**src/rtl/instr_fetch_unit_if.sv**
```systemverilog
// rtl/instr_fetch_unit_if.sv - instruction memory fetch bus between fetch unit and imem
interface instr_fetch_unit_if;
    logic        imemReq;
    logic [31:0] imemAddr;
    logic        imemValid;
    logic [31:0] imemData;

    modport master (
        output imemReq,
        output imemAddr,
        input  imemValid,
        input  imemData
    );

    modport slave (
        input  imemReq,
        input  imemAddr,
        output imemValid,
        output imemData
    );
endinterface

```
**src/rtl/instr_fetch_unit.sv**
```systemverilog
// rtl/instr_fetch_unit.sv - KGP-RISC multi-cycle fetch stage: PC, imem handshake, next-PC select
module instr_fetch_unit #(
    parameter logic [31:0] RESET_PC = 32'h0000_0000,
    parameter int          MAX_WAIT = 16
) (
    input  logic                        clk,
    input  logic                        rst,
    instr_fetch_unit_if.master          bus,
    output logic [31:0]                 instr,
    output logic [5:0]                  opcode,
    output logic                        instrValid,
    input  logic                        lblSel,
    input  logic                        jmpSel,
    input  logic                        brTaken,
    input  logic [31:0]                 rsValue,
    input  logic                        exDone,
    input  logic                        halt,
    output logic [31:0]                 pc,
    output logic [31:0]                 linkAddr,
    output logic                        misalign,
    output logic                        fetchTimeout,
    output logic [31:0]                 retired
);

    localparam int CW = (MAX_WAIT > 1) ? $clog2(MAX_WAIT) : 1;
    localparam logic [CW-1:0] WAIT_LAST = CW'(MAX_WAIT - 1);

    typedef enum logic [2:0] {
        IDLE   = 3'd0,
        REQ    = 3'd1,
        WAIT   = 3'd2,
        HOLD   = 3'd3,
        HALTED = 3'd4
    } state_t;

    state_t        state;
    state_t        state_next;
    logic          req_c;
    logic          valid_c;
    logic [CW-1:0] wait_cnt;
    logic [31:0]   pc_plus4;
    logic [31:0]   off16;
    logic [31:0]   off26;
    logic [31:0]   target_raw;

    always_ff @(posedge clk or negedge rst) begin
        if (!rst) begin
            state <= IDLE;
        end else begin
            state <= state_next;
        end
    end

    always_comb begin
        state_next = state;
        req_c      = 1'b0;
        valid_c    = 1'b0;
        case (state)
            IDLE: begin
                state_next = REQ;
            end
            REQ: begin
                req_c      = 1'b1;
                state_next = WAIT;
            end
            WAIT: begin
                if (bus.imemValid) begin
                    state_next = HOLD;
                end
            end
            HOLD: begin
                valid_c = 1'b1;
                if (exDone) begin
                    state_next = halt ? HALTED : REQ;
                end
            end
            HALTED: begin
                state_next = HALTED;
            end
            default: begin
                state_next = IDLE;
            end
        endcase
    end

    // Branch offsets are word offsets: sign-extend, then scale by 4.
    assign pc_plus4 = pc + 32'd4;
    assign off16    = {{14{instr[15]}}, instr[15:0], 2'b00};
    assign off26    = {{4{instr[25]}}, instr[25:0], 2'b00};

    always_comb begin
        target_raw = pc_plus4;
        if (jmpSel) begin
            target_raw = rsValue;
        end else if (brTaken && lblSel) begin
            target_raw = pc_plus4 + off16;
        end else if (brTaken) begin
            target_raw = pc_plus4 + off26;
        end
    end

    always_ff @(posedge clk or negedge rst) begin
        if (!rst) begin
            pc           <= RESET_PC;
            instr        <= 32'd0;
            wait_cnt     <= '0;
            misalign     <= 1'b0;
            fetchTimeout <= 1'b0;
            retired      <= 32'd0;
        end else begin
            misalign <= 1'b0;
            case (state)
                REQ: begin
                    wait_cnt <= '0;
                end
                WAIT: begin
                    if (bus.imemValid) begin
                        instr    <= bus.imemData;
                        wait_cnt <= '0;
                    end else if (wait_cnt == WAIT_LAST) begin
                        // Saturate so a very late response cannot re-arm the flag via wrap.
                        fetchTimeout <= 1'b1;
                    end else begin
                        wait_cnt <= wait_cnt + 1'b1;
                    end
                end
                HOLD: begin
                    if (exDone) begin
                        retired  <= retired + 32'd1;
                        pc       <= {target_raw[31:2], 2'b00};
                        misalign <= |target_raw[1:0];
                    end
                end
                default: begin
                end
            endcase
        end
    end

    assign bus.imemReq  = req_c;
    assign bus.imemAddr = pc;
    assign instrValid   = valid_c;
    assign opcode       = instr[31:26];
    assign linkAddr     = pc_plus4;

endmodule
```
**src/flat_wrapper.sv**
```systemverilog
// flat-port wrapper written by rule: the top's interface ports become plain ports
module instr_fetch_unit_flat 
#(
    parameter logic [31:0] RESET_PC = 32'h0000_0000,
    parameter int          MAX_WAIT = 16
)
  (clk, rst, instr, opcode, instrValid, lblSel, jmpSel, brTaken, rsValue, exDone, halt, pc, linkAddr, misalign, fetchTimeout, retired, bus_imemReq, bus_imemAddr, bus_imemValid, bus_imemData);
  instr_fetch_unit_if bus_i ();
  input  logic clk;
  input  logic rst;
  output logic [31:0] instr;
  output logic [5:0] opcode;
  output logic instrValid;
  input  logic lblSel;
  input  logic jmpSel;
  input  logic brTaken;
  input  logic [31:0] rsValue;
  input  logic exDone;
  input  logic halt;
  output logic [31:0] pc;
  output logic [31:0] linkAddr;
  output logic misalign;
  output logic fetchTimeout;
  output logic [31:0] retired;
  output wire logic [$bits(bus_i.imemReq)-1:0] bus_imemReq;
  output wire logic [$bits(bus_i.imemAddr)-1:0] bus_imemAddr;
  input wire logic [$bits(bus_i.imemValid)-1:0] bus_imemValid;
  input wire logic [$bits(bus_i.imemData)-1:0] bus_imemData;
  assign bus_imemReq = bus_i.imemReq;
  assign bus_imemAddr = bus_i.imemAddr;
  assign bus_i.imemValid = bus_imemValid;
  assign bus_i.imemData = bus_imemData;
  instr_fetch_unit #(.RESET_PC(RESET_PC), .MAX_WAIT(MAX_WAIT)) u_core (.clk(clk), .rst(rst), .bus(bus_i), .instr(instr), .opcode(opcode), .instrValid(instrValid), .lblSel(lblSel), .jmpSel(jmpSel), .brTaken(brTaken), .rsValue(rsValue), .exDone(exDone), .halt(halt), .pc(pc), .linkAddr(linkAddr), .misalign(misalign), .fetchTimeout(fetchTimeout), .retired(retired));
endmodule
```
**config.mk**
```make
export PLATFORM = ihp-sg13g2
export DESIGN_NAME = instr_fetch_unit_flat
export DESIGN_NICKNAME = d
export VERILOG_FILES = /design/src/rtl/instr_fetch_unit_if.sv /design/src/rtl/instr_fetch_unit.sv /design/src/flat_wrapper.sv
export SDC_FILE = /design/constraint.sdc
export NUM_CORES = 1
export LEC_CHECK = 0
export ABC_CLOCK_PERIOD_IN_PS = 2600
export BUFFER_PORTS_ARGS = -buffer_cell sg13g2_buf_2
export CORE_MARGIN = 24
export CORE_UTILIZATION = 50
export CTS_BUF_LIST = sg13g2_buf_4
export CTS_CLUSTER_DIAMETER = 80
export DETAILED_ROUTE_END_ITERATION = 10
export PLACE_DENSITY_LB_ADDON = 0.12
export SETUP_SLACK_MARGIN = 0.2
export SLEW_MARGIN = 20
export SYNTH_ARGS = -nofsm -noshare
export SYNTH_HDL_FRONTEND = slang
export SYNTH_SLANG_ARGS = --single-unit
```
**constraint.sdc**
```tcl
create_clock -name clk -period 2.6 [get_ports clk]
set_input_delay 0.78 -clock clk [delete_from_list [all_inputs] [get_ports clk]]
set_output_delay 0.78 -clock clk [all_outputs]
set_load 0.02 [all_outputs]
```
=== Word level (Yosys, flattened, before mapping) ===
Cells that the tools add are included.

* Bits in registers: 103
* Bits of input ports: 72
* Output and inout port bits: 170
* Word-level logic and storage cells: 44

* Add/subtract/negate cells: 5
* Equality and inequality tests: 8
* Multiplexer cells: 14
* Bitwise operators: 1
* Reduce and logical (&&, ||, !) cells: 9

{| class="wikitable"
|+ Operators by type and width
! operator !! count
|-
| 32-bit two-way mux || 3
|-
| 32-bit adder || 2
|-
| 32-bit by 1-bit adder with 32-bit output (second input constant) || 1
|-
| 32-bit by 3-bit adder with 32-bit output (second input constant) || 1
|-
| 3-bit one-hot mux with 5 select lines || 1
|-
| 3-bit two-way mux || 3
|-
| 4-bit two-way mux || 2
|-
| 4-bit one-hot mux with 2 select lines || 1
|-
| 2-bit AND reduction || 4
|-
| 3-bit by 2-bit equality test with 1-bit output (second input constant) || 2
|-
| 4-bit by 1-bit adder with 4-bit output (second input constant) || 1
|-
| 4-bit equality test (second input constant) || 1
|-
| 1-bit two-way mux || 4
|-
| 2-bit != test (second input constant) || 2
|-
| 3-bit by 1-bit equality test with 1-bit output (second input constant) || 1
|-
| 3-bit equality test (second input constant) || 1
|-
| 3-bit logical NOT || 1
|-
| 3-bit != test (second input constant) || 1
|-
| 3-bit AND reduction || 1
|-
| 2-bit nonzero test || 1
|-
| 2-bit OR reduction || 1
|-
| 1-bit logical AND || 1
|-
| 1-bit inverter || 1
|}

=== Depth between registers and ports, before layout ===
Gate-level depths: netlist of the first run.

* Word-level depth: 8
* Mapped depth: 19
* Mapped depth without buffers: 14

=== Worst setup path before layout of the first run ===
No wires, ideal clock.

* Path type: reg-to-reg
* From: reg u_core.pc[4] (netlist: u_core.bus.imemAddr[4])
* To: reg u_core.pc[30] (netlist: u_core.bus.imemAddr[30])
* Library setup time: 0.124 ns
* Arrival: 2.807 ns
* Required time: 2.476 ns
* Path slack: -0.331 ns
* Stages on the path, launching flop included: 19
* Path buffers: 4
* Period minus slack after synthesis: 2.931 ns
* Path through: dfrbpq_1 -> buf_4 -> and4_1 -> buf_4 -> nand4_1 -> buf_4 -> nor4_1 -> buf_2 -> nand4_1 -> xor2_1 -> inv_1 -> nor4_1 -> nand3_1 -> nor3_1 -> mux2_1 -> mux2_1 -> a221oi_1 -> nor3_1 -> or4_1

* Word-level cells in the longest chain between the ends: 5
* Elaborated cells between the ends (all ways): 6
* Classes of those cells: 3 x add/sub; 3 x mux

{| class="wikitable"
|+ RTL lines
! item !! line !! text
|-
| start, declared || instr_fetch_unit.sv:18 || <nowiki>output logic [31:0] pc,</nowiki>
|-
| start signal, assigned || instr_fetch_unit.sv:130 || <nowiki>pc <= {target_raw[31:2], 2'b00};</nowiki>
|-
| 32-bit by 3-bit adder with 32-bit output (*) || instr_fetch_unit.sv:87 || <nowiki>assign pc_plus4 = pc + 32'd4;</nowiki>
|-
| net linkAddr[26] || flat_wrapper.sv:21 || <nowiki>output logic [31:0] linkAddr;</nowiki>
|-
| 32-bit adder || instr_fetch_unit.sv:98 || <nowiki>target_raw = pc_plus4 + off26;</nowiki>
|-
| 32-bit two-way mux || instr_fetch_unit.sv:97 || <nowiki>end else if (brTaken) begin</nowiki>
|-
| 32-bit two-way mux (*) || instr_fetch_unit.sv:95 || <nowiki>end else if (brTaken && lblSel) begin</nowiki>
|-
| 32-bit two-way mux (*) || instr_fetch_unit.sv:93 || <nowiki>if (jmpSel) begin</nowiki>
|}

Mark *: on every way through the listed nets, which the timed path passes. The rest lies on a longest branch.
A chain may end at the register's enable or synchronous reset.

=== Worst setup path after layout of the first run ===
* From: reg u_core.pc[8] (netlist: u_core.bus.imemAddr[8])
* To: reg u_core.pc[30] (netlist: u_core.bus.imemAddr[30])

* Word-level cells in the longest chain between the ends: 5
* Elaborated cells between the ends (all ways): 6
* Classes of those cells: 3 x add/sub; 3 x mux

{| class="wikitable"
|+ RTL lines
! item !! line
|-
| 32-bit by 3-bit adder with 32-bit output (*) || instr_fetch_unit.sv:87
|-
| 32-bit adder || instr_fetch_unit.sv:98
|-
| 32-bit two-way mux || instr_fetch_unit.sv:97
|-
| 32-bit two-way mux (*) || instr_fetch_unit.sv:95
|-
| 32-bit two-way mux (*) || instr_fetch_unit.sv:93
|}

Every way passes the cells marked *; elsewhere a longest branch is shown, timed or not.

==> results of run 1 <==
==> worst max path at each step <==
stage                                 startpoint                 endpoint  cells after the start
after floorplan                           exDone       u_core.retired[31]                     14
after global placement    u_core.bus.imemAddr[3]  u_core.bus.imemAddr[30]                     16
after detailed placement  u_core.bus.imemAddr[3]  u_core.bus.imemAddr[30]                     16
after CTS                 u_core.bus.imemAddr[8]             linkAddr[29]                     13
after global routing      u_core.bus.imemAddr[8]  u_core.bus.imemAddr[30]                     29
final                     u_core.bus.imemAddr[8]  u_core.bus.imemAddr[30]                     29
==> area by class of cell <==
cell class | instances | area share
flip-flops and latches | 103 | 0.242
repair buffers | 671 | 0.299
tie cells | 6 | 0.00207
clock inverters | 15 | 0.00389
clock buffers | 17 | 0.0118
inverters | 60 | 0.0169
multi-input cells | 832 | 0.425
==> per-stage QoR <==
step	power, mW	setup TNS [ns]	worst slack (ns)
3_3_place_gp	8.33	-0.263	-0.0772
5_1_grt	10.8	-7.60	-0.436
3_5_place_dp	8.40	-0.833	-0.122
6_report	10.2	-2.93	-0.297
4_1_cts	9.59	-1.84	-0.152
2_1_floorplan	6.74	-0.212	-0.0805
==> flip-flops by register name, indices dropped and copies added (netlist names) <==
name / flops
u_core.bus.imemAddr: 30
u_core.wait_cnt: 4
u_core.instr: 32
u_core.state: 3
u_core.fetchTimeout: 1
u_core.misalign: 1
u_core.retired: 32
==> power breakdown <==
group	internal [mW]	switching [mW]	total, mW
Combinational	2.76	3.45	6.21
Sequential	2.88	0.398	3.28
Clock	0.258	0.414	0.672
==> critical path: cells and delay by family, from the launching register on <==
family | cells | cell delay (ns)
buffers and inverters | 20 | 1.49
and+or+nand+nor | 7 | 0.95
DFF | 1 | 0.22
xor gates and xnor gates | 1 | 0.07
AOI/OAI and AO/OA | 1 | 0.03
==> cell families after synthesis <==
group / count (synthesis) / synth area share
simple gates: 446 / 0.267
compound gates: 255 / 0.168
buf+inv: 204 / 0.103
flops: 103 / 0.329
xor+xnor: 93 / 0.0879
mux: 38 / 0.0449
other cells: 1 / 0.000473
==> layer usage <==
| layer | vias to the layer above | global-route usage | routed length, µm |
|---|---|---|---|
| Metal5 | - | 0 | 74 |
| Metal4 | 14 | 0.00319 | 3260 |
| Metal3 | 490 | 0.183 | 20100 |
| Metal2 | 4628 | 0.281 | 23500 |
| Metal1 | 5100 | - | - |
==> cell usage after synthesis <==
cell             count
sg13g2_tielo         1
sg13g2_a21oi_2       1
sg13g2_buf_2        17
sg13g2_nor3_2        3
sg13g2_or4_2         1
sg13g2_a21o_1       22
sg13g2_nand3_1      54
sg13g2_buf_1       109
sg13g2_or3_1         8
sg13g2_nand4_1      30
sg13g2_and2_1       19
sg13g2_nor4_1       12
sg13g2_inv_1        60
sg13g2_xnor2_1      63
sg13g2_nor3_1       30
sg13g2_nand2_1     111
sg13g2_xor2_1       30
sg13g2_nand3b_1      6
sg13g2_a22oi_1      39
sg13g2_nor2_2        1
sg13g2_or2_1        12
sg13g2_nand2_2       1
sg13g2_o21ai_1     120
sg13g2_nor4_2        7
sg13g2_nand2b_1     12
sg13g2_buf_8         6
sg13g2_dfrbpq_1    103
sg13g2_and3_1       22
sg13g2_nor2_1       93
sg13g2_buf_4        12
sg13g2_or4_1         5
sg13g2_and4_1       13
sg13g2_nor2b_1       6
sg13g2_a21oi_1      53
sg13g2_mux2_1       38
sg13g2_a221oi_1     20
==> timing repair <==
item | CTS | global route
gates resized for setup | 74 | 84
endpoints found under the setup margin | 32 | 46
setup buffers | 94 | 97
pin swaps | 44 | 58
==> results.txt, run 1 <==
- Worst supply voltage drop on vdd: 11600 µV
- Number of max-fanout violations in the final report: 1
- The cell that appears most often on the critical path is sg13g2_buf_1.
* Initial Utilization: 0.515
- sg13g2_dfrbpq_1 takes more of the synthesized area than any other cell.
- Final non-filler cell total: 1704
* Clock buffer depth: 2
- The number of antenna violations at the first check in global routing is 0.
- Dividing the final minimum period by the clock period gives 1.11.
* Unique cell type count in the Yosys netlist: 36
- Clock tree synthesis selected as its root buffer the cell sg13g2_buf_4.
- Cell area after synthesis: ~15000 µm²
- The floorplan step defined a die boundary enclosing 49900 µm².
- Routed Wire Length: 47.0 mm
* Standard-cell rows: 45
* Max-capacitance violation count: 0
* Top library cells by usage in the layout, fill and taps aside: sg13g2_buf_1, sg13g2_buf_2, sg13g2_o21ai_1, sg13g2_nand2_1, sg13g2_dfrbpq_1
- Register bit count reported by yosys: 103
- Cell with the biggest individual delay on the critical path: sg13g2_dfrbpq_2
- The routed layout has 10232 vias.
* Via count of the first global-routing pass: 9591
* Largest fanout on the critical path: 2
- The number of antenna diodes in the final layout is 0.
- CTS Sinks: 103
* Setup Crit Path Kind: reg2reg
- Hold timing on the final database bottoms out at a slack of 0.288 ns.
- The run finished, with violations left.
* Number of placed I/O pins: 242
* Maximum number of pins on one net before global-route repair: 17
- CP Data Arrival Time: roughly 3.1 ns
- Summing all multi-input logic gate instances after layout gives slightly below 9000 µm².
- With fillers left out, the area of the finished cells amounts to 21000 µm².
* CTS tree: done
- After detailed routing, the average wire length per cell comes to 27.6 µm.
- TritonCTS buffer count: 17
- Launching element type of the critical path: flop
- Count of antenna-violating nets left after detailed routing: 0
- CP endpoint kind: flop
- Slew at the pin closest to its max-slew limit: 0.388 ns
- Across every metal layer, demand over resource in global routing totals 0.114.
- Once layout is complete, the utilization of the core stands at 0.704.
* DRT iter0 DRCs: 795
- Terminus of the critical flop-to-flop path: u_core.bus.imemAddr[30]
- Dividing total power by cell area gives a power density of 484 nW/µm².
- Post-Syn Area per Cell: about 13 µm²
- The filler cells instantiated in the layout total around 1500.
* Leading cell type in the layout, fill and taps excluded: sg13g2_buf_1
- The clock tree synthesis step divided the H-tree into 4 levels.
- In the final layout, flip-flops and latches occupy roughly 5000 µm².
* Area of placed instances: roughly 18000 µm²
- The number of max-slew violations in the final report came to 0.
- The checks that failed: fanout limit, setup timing.
* HPWL after DPL: 35.0 mm
* Remaining DRCs: 0
- The congestion estimate from routability-driven global placement came to 0.556.
* Floorplan Core Area: between 20000 and 30000 µm²
- Data required time of the worst path: around 2.8 ns
* Setup ws final: -0.297 ns
- The worst hold path was traced through 2 stages.
- Buffers inserted to repair hold after CTS numbered 0.
* Top cells by area, synth: sg13g2_dfrbpq_1, sg13g2_o21ai_1, sg13g2_xnor2_1
* Fraction of layout instances using a drive strength above 1: 0.245
* Leakage power total: 691 nW
* Final hold violations: 0
* Clock latency on the worst-skew pair: 0.32 ns
* I/O Buffers: between 200 and 250
- The first global-routing pass estimated 66.8 mm of wire.
* Drt first pass iters: 5
- For this run, the number of Yosys warnings is 1.
- In this run the critical register-to-register path is launched from u_core.bus.imemAddr[8].
- Net count reported at finish: 1763
- Via-to-Cell Ratio: 6.00
- Number of tap cells added at floorplan: 0
- Hold Crit Endpoint: u_core.fetchTimeout
- The worst hold path begins at u_core.fetchTimeout.
* Slew headroom: 0.845
- Post-synthesis to final-layout area growth: 36.6%
- Clock skew on the completed layout was measured at 0.0166 ns.
- Placed cell count: 1481
- For the finished layout, the period the worst path requires is 2.90 ns.
- Setup violations remaining at the end of the flow were counted as 21.
- Slowest cell delay on critical path: 0.22 ns
* Width of the die: 223 µm
- Seq/Total Area, Yosys: 0.329
- The worst register-to-register path has a depth of 29.
- RSZ-0062 raised after global routing: true
- Area share of the largest cell type after synthesis: 0.329
* Maximum achievable frequency: 0.345 GHz
- From bottom edge to top edge, the die measures 223 µm.
* Gr ovfl total: 0
* Class of the tightest hold or removal check: reg2reg
- In this run the register-to-register setup slack is -0.30 ns.
* Post-synthesis instance total: 1140
- Post-CTS clock slew at the launch and capture registers of the worst setup and hold paths: 0.07 ns
Note: power is estimated with default switching activity, not from simulation.
==> run 2: changes to the inputs <==
--- a/config.mk
+++ b/config.mk
@@ -5,10 +5,11 @@
 export SDC_FILE = /design/constraint.sdc
 export NUM_CORES = 1
 export LEC_CHECK = 0
+export ABC_AREA = 1
 export ABC_CLOCK_PERIOD_IN_PS = 2600
 export BUFFER_PORTS_ARGS = -buffer_cell sg13g2_buf_2
 export CORE_MARGIN = 24
-export CORE_UTILIZATION = 50
+export CORE_UTILIZATION = 49
 export CTS_BUF_LIST = sg13g2_buf_4
 export CTS_CLUSTER_DIAMETER = 80
 export DETAILED_ROUTE_END_ITERATION = 10
==> run 2 against run 1 <==
Net effect:
- core utilization increased by 8.0 points
- clock skew increased by 0.0067 ns
- routed wire length decreased by 1.2%
- global-route usage increased by 0.99 points
- clock power decreased by 6.4%
- the flow still finishes with violations (fanout limit, setup timing)
- synthesized cell count decreased by 15%
- critical path type unchanged
- via count decreased by 5.7%
- design area decreased by 4.1%
- worst setup slack got worse by 1.5 ns
==> results.txt, run 2 <==
- DRT iter0 DRCs: 858
- The first global-routing pass estimated 63.4 mm of wire.
* Via count of the first global-routing pass: 9229
- In this run the number of H-tree levels came out at 4.
- For the pin with the worst max-slew slack, the measured transition is 0.403 ns.
- The tool flagged a number of max-cap violations equal to 0.
* Net count reported at finish: 1796
- The number of max-slew violations in the final report came to 0.
* Reg2reg path depth: 52
- In the routed design, unresolved DRC markers number 0.
- CTS Sinks: 103
- The filler cells instantiated in the layout total 1119.
* CTS tree: done
- Measured along the y axis, the die boundary spans 210 µm.
* Cell at the root of the clock tree: sg13g2_buf_4
* Total length of routed Metal4 wires: around 6.6 mm
- Of the post-synthesis cell area, the dominant cell type holds 0.393.
* Number of buffer and inverter stages on the critical path: 39
- Outcome: finished with violations
- Summing all placed instances gives a cell area of 16900 µm².
* Number of placed I/O pins: 242
- Counting I/O delays and the setup requirement, the final critical path takes 4.36 ns.
- In the post-synthesis netlist, the biggest area contributors are sg13g2_dfrbpq_1, sg13g2_nand2_1, sg13g2_nor2_1.
- For this run, the total global-route usage over all layers was measured as 0.124.
* End of the critical path: u_core.bus.imemAddr[11]
- TritonCTS buffer count: 17
* Launching element type of the critical path: flop
- Largest fanout on the critical path: 3
* Register cell area after layout: 5050 µm²
* Worst supply voltage drop on vdd: 25500 µV
- The critical path runs through a total of 52 cells.
- RSZ-0062 raised after global routing: true
- Share of the clock period used by the worst path: 1.68
* Width of the die: 210 µm
- Clock buffer depth: 2
- In this run the critical register-to-register path is launched from u_core.bus.imemAddr[3].
- The total area inside the core boundary comes to 25700 µm².
- Once routing completed, OpenROAD measured the worst setup slack at -1.76 ns.
* Count of antenna-violating nets left after detailed routing: 0
- The largest single stage delay on the critical path is 0.20 ns.
* Complex-gate fraction of the synthesized area: 0.125
- The tightest min-delay check is of the reg2reg type.
* Most repeated cell in the gate-level netlist after synthesis: sg13g2_nand2_1
* Cell with the biggest individual delay on the critical path: sg13g2_dfrbpq_2
- In the final layout, the share of cells above drive strength 1 is 0.299.
- After synthesis the cells add up to 12800 µm².
* Leading cell type in the layout, fill and taps excluded: sg13g2_buf_1
- Slew headroom: 0.839
- The detailed router put a total of 22.0 mm of wire on Metal2.
- The synthesized design contains a little over 100 register bits.
* Drt first pass iters: 5
- The number of hold violations in the final report is 0.
- The floorplan has 42 rows.
- Inserted Diodes: 0
* Most common library cells after synthesis: sg13g2_nand2_1, sg13g2_nor2_1, sg13g2_dfrbpq_1
- Entering global routing, the biggest net connects 17 pins.
- RD Place Congestion: about 0.57
* Number of setup violations in the final report: 50
- Total of warnings raised by yosys: 1
* Setup Crit Path Kind: reg2reg
* Failing checks: fanout limit, setup timing
- CP Data Arrival Time: between 4 and 5 ns
- The cell count after synthesis came out at between 900 and 1000.
- In this run the tool buffered the top-level ports with 235 buffer cells.
* Post-route cell area: 20100 µm²
* Unique cell type count in the Yosys netlist: 33
- Seq/Total Area, Yosys: 0.393
- After legalization and detailed placement, the total HPWL measured 29.0 mm.
- The initial utilization of the core area, before any placement, comes to 0.500.
- Post-synthesis to final-layout area growth: 56.7%
- The critical path starts at u_core.bus.imemAddr[3].
* Final routed wire length divided by cell count: around 27 µm
- At the later pin of the worst-skew pair, clock insertion delay measures between 0.3 and 0.4 ns.
- Across the routed clock network, the largest skew measured is 0.0233 ns.
- DR vias: slightly below 10000
- The most used flip-flop cell after synthesis is sg13g2_dfrbpq_1.
- Routed Wire Length: between 40 and 50 mm
- Number of max-fanout violations in the final report: 1
- The portion of synthesized area spent on multiplexers is 0.0226.
- Hold repair after CTS inserted 0 buffers.
- Of the total synthesized cell area, the portion taken by XOR and XNOR cells is 0.0870.
* Data required time of the worst path: roughly 2.8 ns
- Summed over all instances, the cell type with the most area after synthesis is sg13g2_dfrbpq_1.
- The floorplan step defined a die boundary enclosing about 44000 µm².
- Routed length on Metal3: 17.7 mm
- Global routing finished with a remaining overflow of 0.
- The worst register-to-register path ends at u_core.bus.imemAddr[11].
- Among the stages of the critical path, the cell type that occurs most often is sg13g2_buf_1.
* Setup slack on the worst flop-to-flop path: -1.76 ns
- For this floorplan the total number of well-tap instances is 0.
- The average instance in the mapped netlist occupies 13.2 µm².
- Share of synthesized cell area in and, or, nand and nor gates: 0.273
- After synthesis, the largest family of logic cells by area is simple AND/OR/NAND/NOR gates.
* Top library cells by usage in the layout, fill and taps aside: sg13g2_buf_1, sg13g2_buf_2, sg13g2_dfrbpq_1, sg13g2_inv_1, sg13g2_nor2_1
- Hold WS: 0.272 ns
- Derived from the worst setup path, the maximum achievable clock frequency is 0.230 GHz.
* Initial antenna violation count: 0
- Summing all multi-input logic gate instances after layout gives 6910 µm².
* Post-CTS clock slew at the launch and capture registers of the worst setup and hold paths: 0.06 ns
- Leakage power total: 513 nW
* Via-to-Cell Ratio: 5.57
- CP endpoint kind: flop
* Critical path's top delay family: buffers and inverters
- In this run the power density over the cells is 562 nW/µm².
==> run 2: cells by family (layout without fill, tap and decap cells) <==
group / after synthesis / count (layout)
and+or+nand+nor: 425 / 425
xor gates and xnor gates: 77 / 77
DFF: 103 / 103
AOI/OAI and AO/OA: 171 / 171
muxes: 16 / 16
buffers and inverters: 180 / 933
other: 1 / 6
==> run 2: metrics by stage <==
stage	instances	setup slack (ns)	TNS, ns	util	power (mW)
after global placement	1463	-0.554	-9.70	0.656	8.44
after detailed placement	1463	-0.617	-11.41	0.656	8.52
final	1731	-1.76	-46.27	0.784	11.3
after global routing	1731	-1.88	-55.38	0.784	12.0
after CTS	1696	-0.888	-22.45	0.746	10.0
after floorplan	978	-0.753	-12.23	-	6.41
==> run 2: what timing repair did <==
item,in CTS,in global routing
pin swaps,32,42
setup buffers,207,35
setup endpoints to repair,40,58
resized for setup,78,141
==> run 2: area by class of cell <==
cell class | instances | area share
clock buffer | 17 | 0.0123
clock inverter | 9 | 0.00243
inverter | 109 | 0.0325
multi-input combinational | 689 | 0.343
sequential | 103 | 0.251
tie | 6 | 0.00216
timing repair buffer | 798 | 0.357
==> run 2: worst reg2reg max path: cells and delay by family, from the launching register on <==
family / cells / stage delay [ns]
simple gates: 10 / 0.82
xor+xnor: 1 / 0.16
compound gates: 2 / 0.20
buf+inv: 39 / 2.89
flops: 1 / 0.20
==> run 2: where the power goes <==
| part | internal, mW | total (mW) | switching, mW |
|---|---|---|---|
| Clock | 0.250 | 0.629 | 0.378 |
| Combinational | 3.44 | 7.51 | 4.07 |
| Sequential | 2.86 | 3.17 | 0.316 |
==> run 2: routing by layer <==
metal / share of wire / GRT usage / vias to the layer above
Metal1: - / - / 4668
Metal4: 0.14 / 0.0370 / 32
Metal3: 0.38 / 0.178 / 678
Metal2: 0.48 / 0.299 / 4267
Metal5: 0.0020 / 0 / -
==> run 2: how the worst min path moves through the flow <==
stage / from / end / slack (ns) / depth (start not counted)
6_report: u_core.retired[31] / u_core.retired[31] / 0.27 / 1
5_1_grt: u_core.retired[31] / u_core.retired[31] / 0.29 / 1
4_1_cts: u_core.retired[31] / u_core.retired[31] / 0.29 / 1
3_5_place_dp: u_core.retired[31] / u_core.retired[31] / 0.27 / 1
3_3_place_gp: u_core.retired[31] / u_core.retired[31] / 0.27 / 1
2_1_floorplan: u_core.wait_cnt[3] / u_core.wait_cnt[3] / 0.27 / 2
==> run 3: changes to the inputs <==
--- a/config.mk
+++ b/config.mk
@@ -7,7 +7,7 @@
 export LEC_CHECK = 0
 export ABC_AREA = 1
 export ABC_CLOCK_PERIOD_IN_PS = 2600
-export BUFFER_PORTS_ARGS = -buffer_cell sg13g2_buf_2
+export BUFFER_PORTS_ARGS = -buffer_cell sg13g2_buf_4
 export CORE_MARGIN = 24
 export CORE_UTILIZATION = 49
 export CTS_BUF_LIST = sg13g2_buf_4
==> run 3 against run 2 <==
Net effect:
- via count down 7.3%
- the flow still finishes with violations (fanout limit, setup timing)
- global-route usage down 0.61 points
- largest power group unchanged
- core utilization up 1.1 points
- clock skew down 0.0089 ns
- non-clock buffer count down 65
- maximum frequency up 22%
- sequential cell count unchanged
- critical path depth down 29
- count of clock-buffer cells in the layout unchanged
- worst setup slack better by 0.78 ns
- sequential share of layout area down 0.35 points
==> results.txt, run 3 (synthesis results as in run 2) <==
* Pwr dens: 514 nW/µm²
* Final hold violations: 0
- Slew at the pin closest to its max-slew limit: 0.357 ns
* Via-to-Cell Ratio: 5.36
- Maximum achievable frequency: 0.280 GHz
- The clock tree synthesis step divided the H-tree into 4 levels.
- The number of antenna violations at the first check in global routing came to 0.
* Origin of the worst setup path: u_core.bus.imemAddr[2]
- Including well taps, the total number of placed cells is 1460.
- The sequential cells in the finished layout cover a total of approximately 5100 µm².
- After floorplanning, the core was sized to cover between 20000 and 30000 µm².
- The number of max-slew violations in the final report was 0.
- Setup TNS: -26.83 ns
* Via count of the first global-routing pass: 8609
- R2r startpoint: u_core.bus.imemAddr[2]
- The worst-case IR drop observed on VDD is approximately 11000 µV.
* Wire length of the first global-routing pass: around 60 mm
- For this run, design rule violations remaining after detail routing come to 0.
- Worst Clk Skew: 0.0144 ns
- Number of inserted filler cells in the final layout: 1107
- Design Power: 10.5 mW
- Number of setup violations in the final report: 47
* Clock buffer depth: 2
* Launching element type of the critical path: flop
- Data required time of the worst path: 1.82 ns
- At the later pin of the worst-skew pair, clock insertion delay measures 0.31 ns.
* Multi-input combinational cell area: a little under 7000 µm²
* Largest fanout on the critical path: 4
- Setup repair after global routing could not meet its margin everywhere.
- Slew headroom: 0.858
- The worst hold path begins at u_core.retired[31].
* Reg2reg path depth: 39
* Gr ovfl total: 0
- Number of placed I/O pins: 242
- From left edge to right edge, the die measures ~210 µm.
* Post-layout util: 0.795
* Maximum number of pins on one net before global-route repair: 17
- Metal2 is the most crowded layer.
* Drt first pass iters: 5
- Net count reported at finish: ~1700
* Initial Utilization: 0.500
- The flow ran to the end, but the final reports show violations.
* I/O Buffers: 235
- In the finished design, the share of the clock period the worst path needs comes to 1.38.
- In this run, the number of DRC markers left after iteration 0 of detailed routing was 564.
* Leading cell type in the layout, fill and taps excluded: sg13g2_buf_1
- Top library cells by usage in the layout, fill and taps aside: sg13g2_buf_1, sg13g2_buf_4, sg13g2_nand2_1, sg13g2_dfrbpq_1
* Post-CTS clock slew at the launch and capture registers of the worst setup and hold paths: approximately 0.050 ns
- HPWL after DPL: 29.4 mm
- Height of the chip: 210 µm
* Final routed wire length divided by cell count: 24.9 µm
* Tot GR Track Use: 0.118
* Failing checks: fanout limit, setup timing
- CP endpoint kind: output pin
- The die covers 44100 µm².
- Fraction of layout instances using a drive strength above 1: 0.298
- Count of hold buffers inserted by post-cts repair: 0
- Inserted Diodes: 0
- TritonCTS buffer count: 17
* Final non-filler cell total: around 1700
- Standard-cell rows: 42
- The routed design has between 40 and 50 mm of wire.
- Number of tap cells added at floorplan: 0
* Metal3 track demand over resource: 0.174
- Min cycle time layout: 3.58 ns
- Global Route Metal2 Usage: 0.306
* Setup ws final: -0.978 ns
- Setup Crit Path Kind: reg2out
- From synthesis to final layout, the design area changed by 58.9%.
* Number of max-fanout violations in the final report: 1
* Global routing Metal4 resource utilization: 0.00729
- For this design, the sink count on the clock tree is 103.
* Worst hold path depth: 1
- For the worst setup path, the data arrival time is 2.80 ns.
- TritonCTS built the clock tree.
- The cell sitting at the root of the clock tree is a sg13g2_buf_4.
- DR vias: approximately 8900
- Leakage power total: 505 nW
- The path class of the tightest hold or removal check is reg2reg.
- RD Place Congestion: 0.559
- The tool flagged a number of max-cap violations equal to 0.
- In this run the remaining antenna-violating nets after routing total 0.
run 3: changes by cell type in the layout (fill, tap and decap cells not counted), moves of 2 or more:
cell / previous run / this run
sg13g2_buf_4: 18 / 237
sg13g2_buf_2: 286 / 80
sg13g2_buf_1: 466 / 408
sg13g2_buf_8: 39 / 23
sg13g2_nand2_1: 94 / 109
sg13g2_nand2_2: 86 / 71
sg13g2_buf_16: 6 / 2
sg13g2_inv_1: 98 / 96
run 3: through the flow:
step / hold WS (ns) / instance area (µm²) / worst slack (ns)
floorplan: 0.274 / 13000 / -0.753
CTS: 0.278 / 19800 / -0.833
detailed placement: 0.273 / 18100 / -0.588
global route: 0.292 / 20400 / -1.28
finish: 0.281 / 20400 / -0.978
global placement: 0.270 / 18100 / -0.481
run 3: worst paths after layout:
check / endpoint / slack, ns
setup / recovery: linkAddr[31] / -0.98
min in group asynchronous: u_core.retired[12] / 0.69
max in group asynchronous: u_core.bus.imemAddr[15] / 1.34
hold reg to reg: u_core.retired[31] / 0.28
hold / removal: u_core.retired[31] / 0.28
setup reg to reg: u_core.bus.imemAddr[30] / -0.94
run 3: where the power goes:
| group | switching [mW] | internal (mW) |
|---|---|---|
| Clock | 0.391 | 0.251 |
| Combinational | 3.48 | 3.20 |
| Sequential | 0.323 | 2.86 |
run 3: cell type report:
cell class              instances  share of cell area
clock buffers                  17              0.0121
clock inverters                 9             0.00240
inverters                     109              0.0324
multi-input cells             689               0.336
flip-flops and latches        103               0.247
tie cells                       6             0.00213
repair buffers                733               0.368
run 3: timing repair:
action	4_1_cts	5_1_grt
pin swaps	13	27
gates resized for setup	70	105
cloned	0	0
setup endpoints to repair	40	56
setup buffers	146	34
run 3: routing by layer:
| layer | part of all wire | routed length [µm] | vias up |
|---|---|---|---|
| Metal4 | 0.063 | 2600 | 2 |
| Metal2 | 0.54 | 22500 | 4018 |
| Metal1 | - | - | 4529 |
| Metal3 | 0.39 | 16400 | 388 |
| Metal5 | 0.00026 | 11 | - |
run 3: worst max-delay path, cell delays in order (launching register included):
cell and delay [ns]:
sg13g2_dfrbpq_2 0.20, sg13g2_nand2_2 0.06, sg13g2_nor2_2 0.06, sg13g2_nand3_1 0.11
sg13g2_nor2_2 0.09, sg13g2_nand3_1 0.11, sg13g2_nor2_2 0.10, sg13g2_nand2_2 0.07
sg13g2_nor2_2 0.07, sg13g2_nand3_1 0.14, sg13g2_nor2_2 0.10, sg13g2_nand3_1 0.13
sg13g2_nor2_2 0.10, sg13g2_nand3_1 0.10, sg13g2_nand2b_2 0.14, sg13g2_nor2_2 0.09
sg13g2_nand3_1 0.12, sg13g2_nor2_2 0.14, sg13g2_nand3_1 0.11, sg13g2_nand2b_2 0.13
sg13g2_buf_2 0.09, sg13g2_xor2_1 0.10, sg13g2_inv_2 0.06, sg13g2_buf_8 0.08
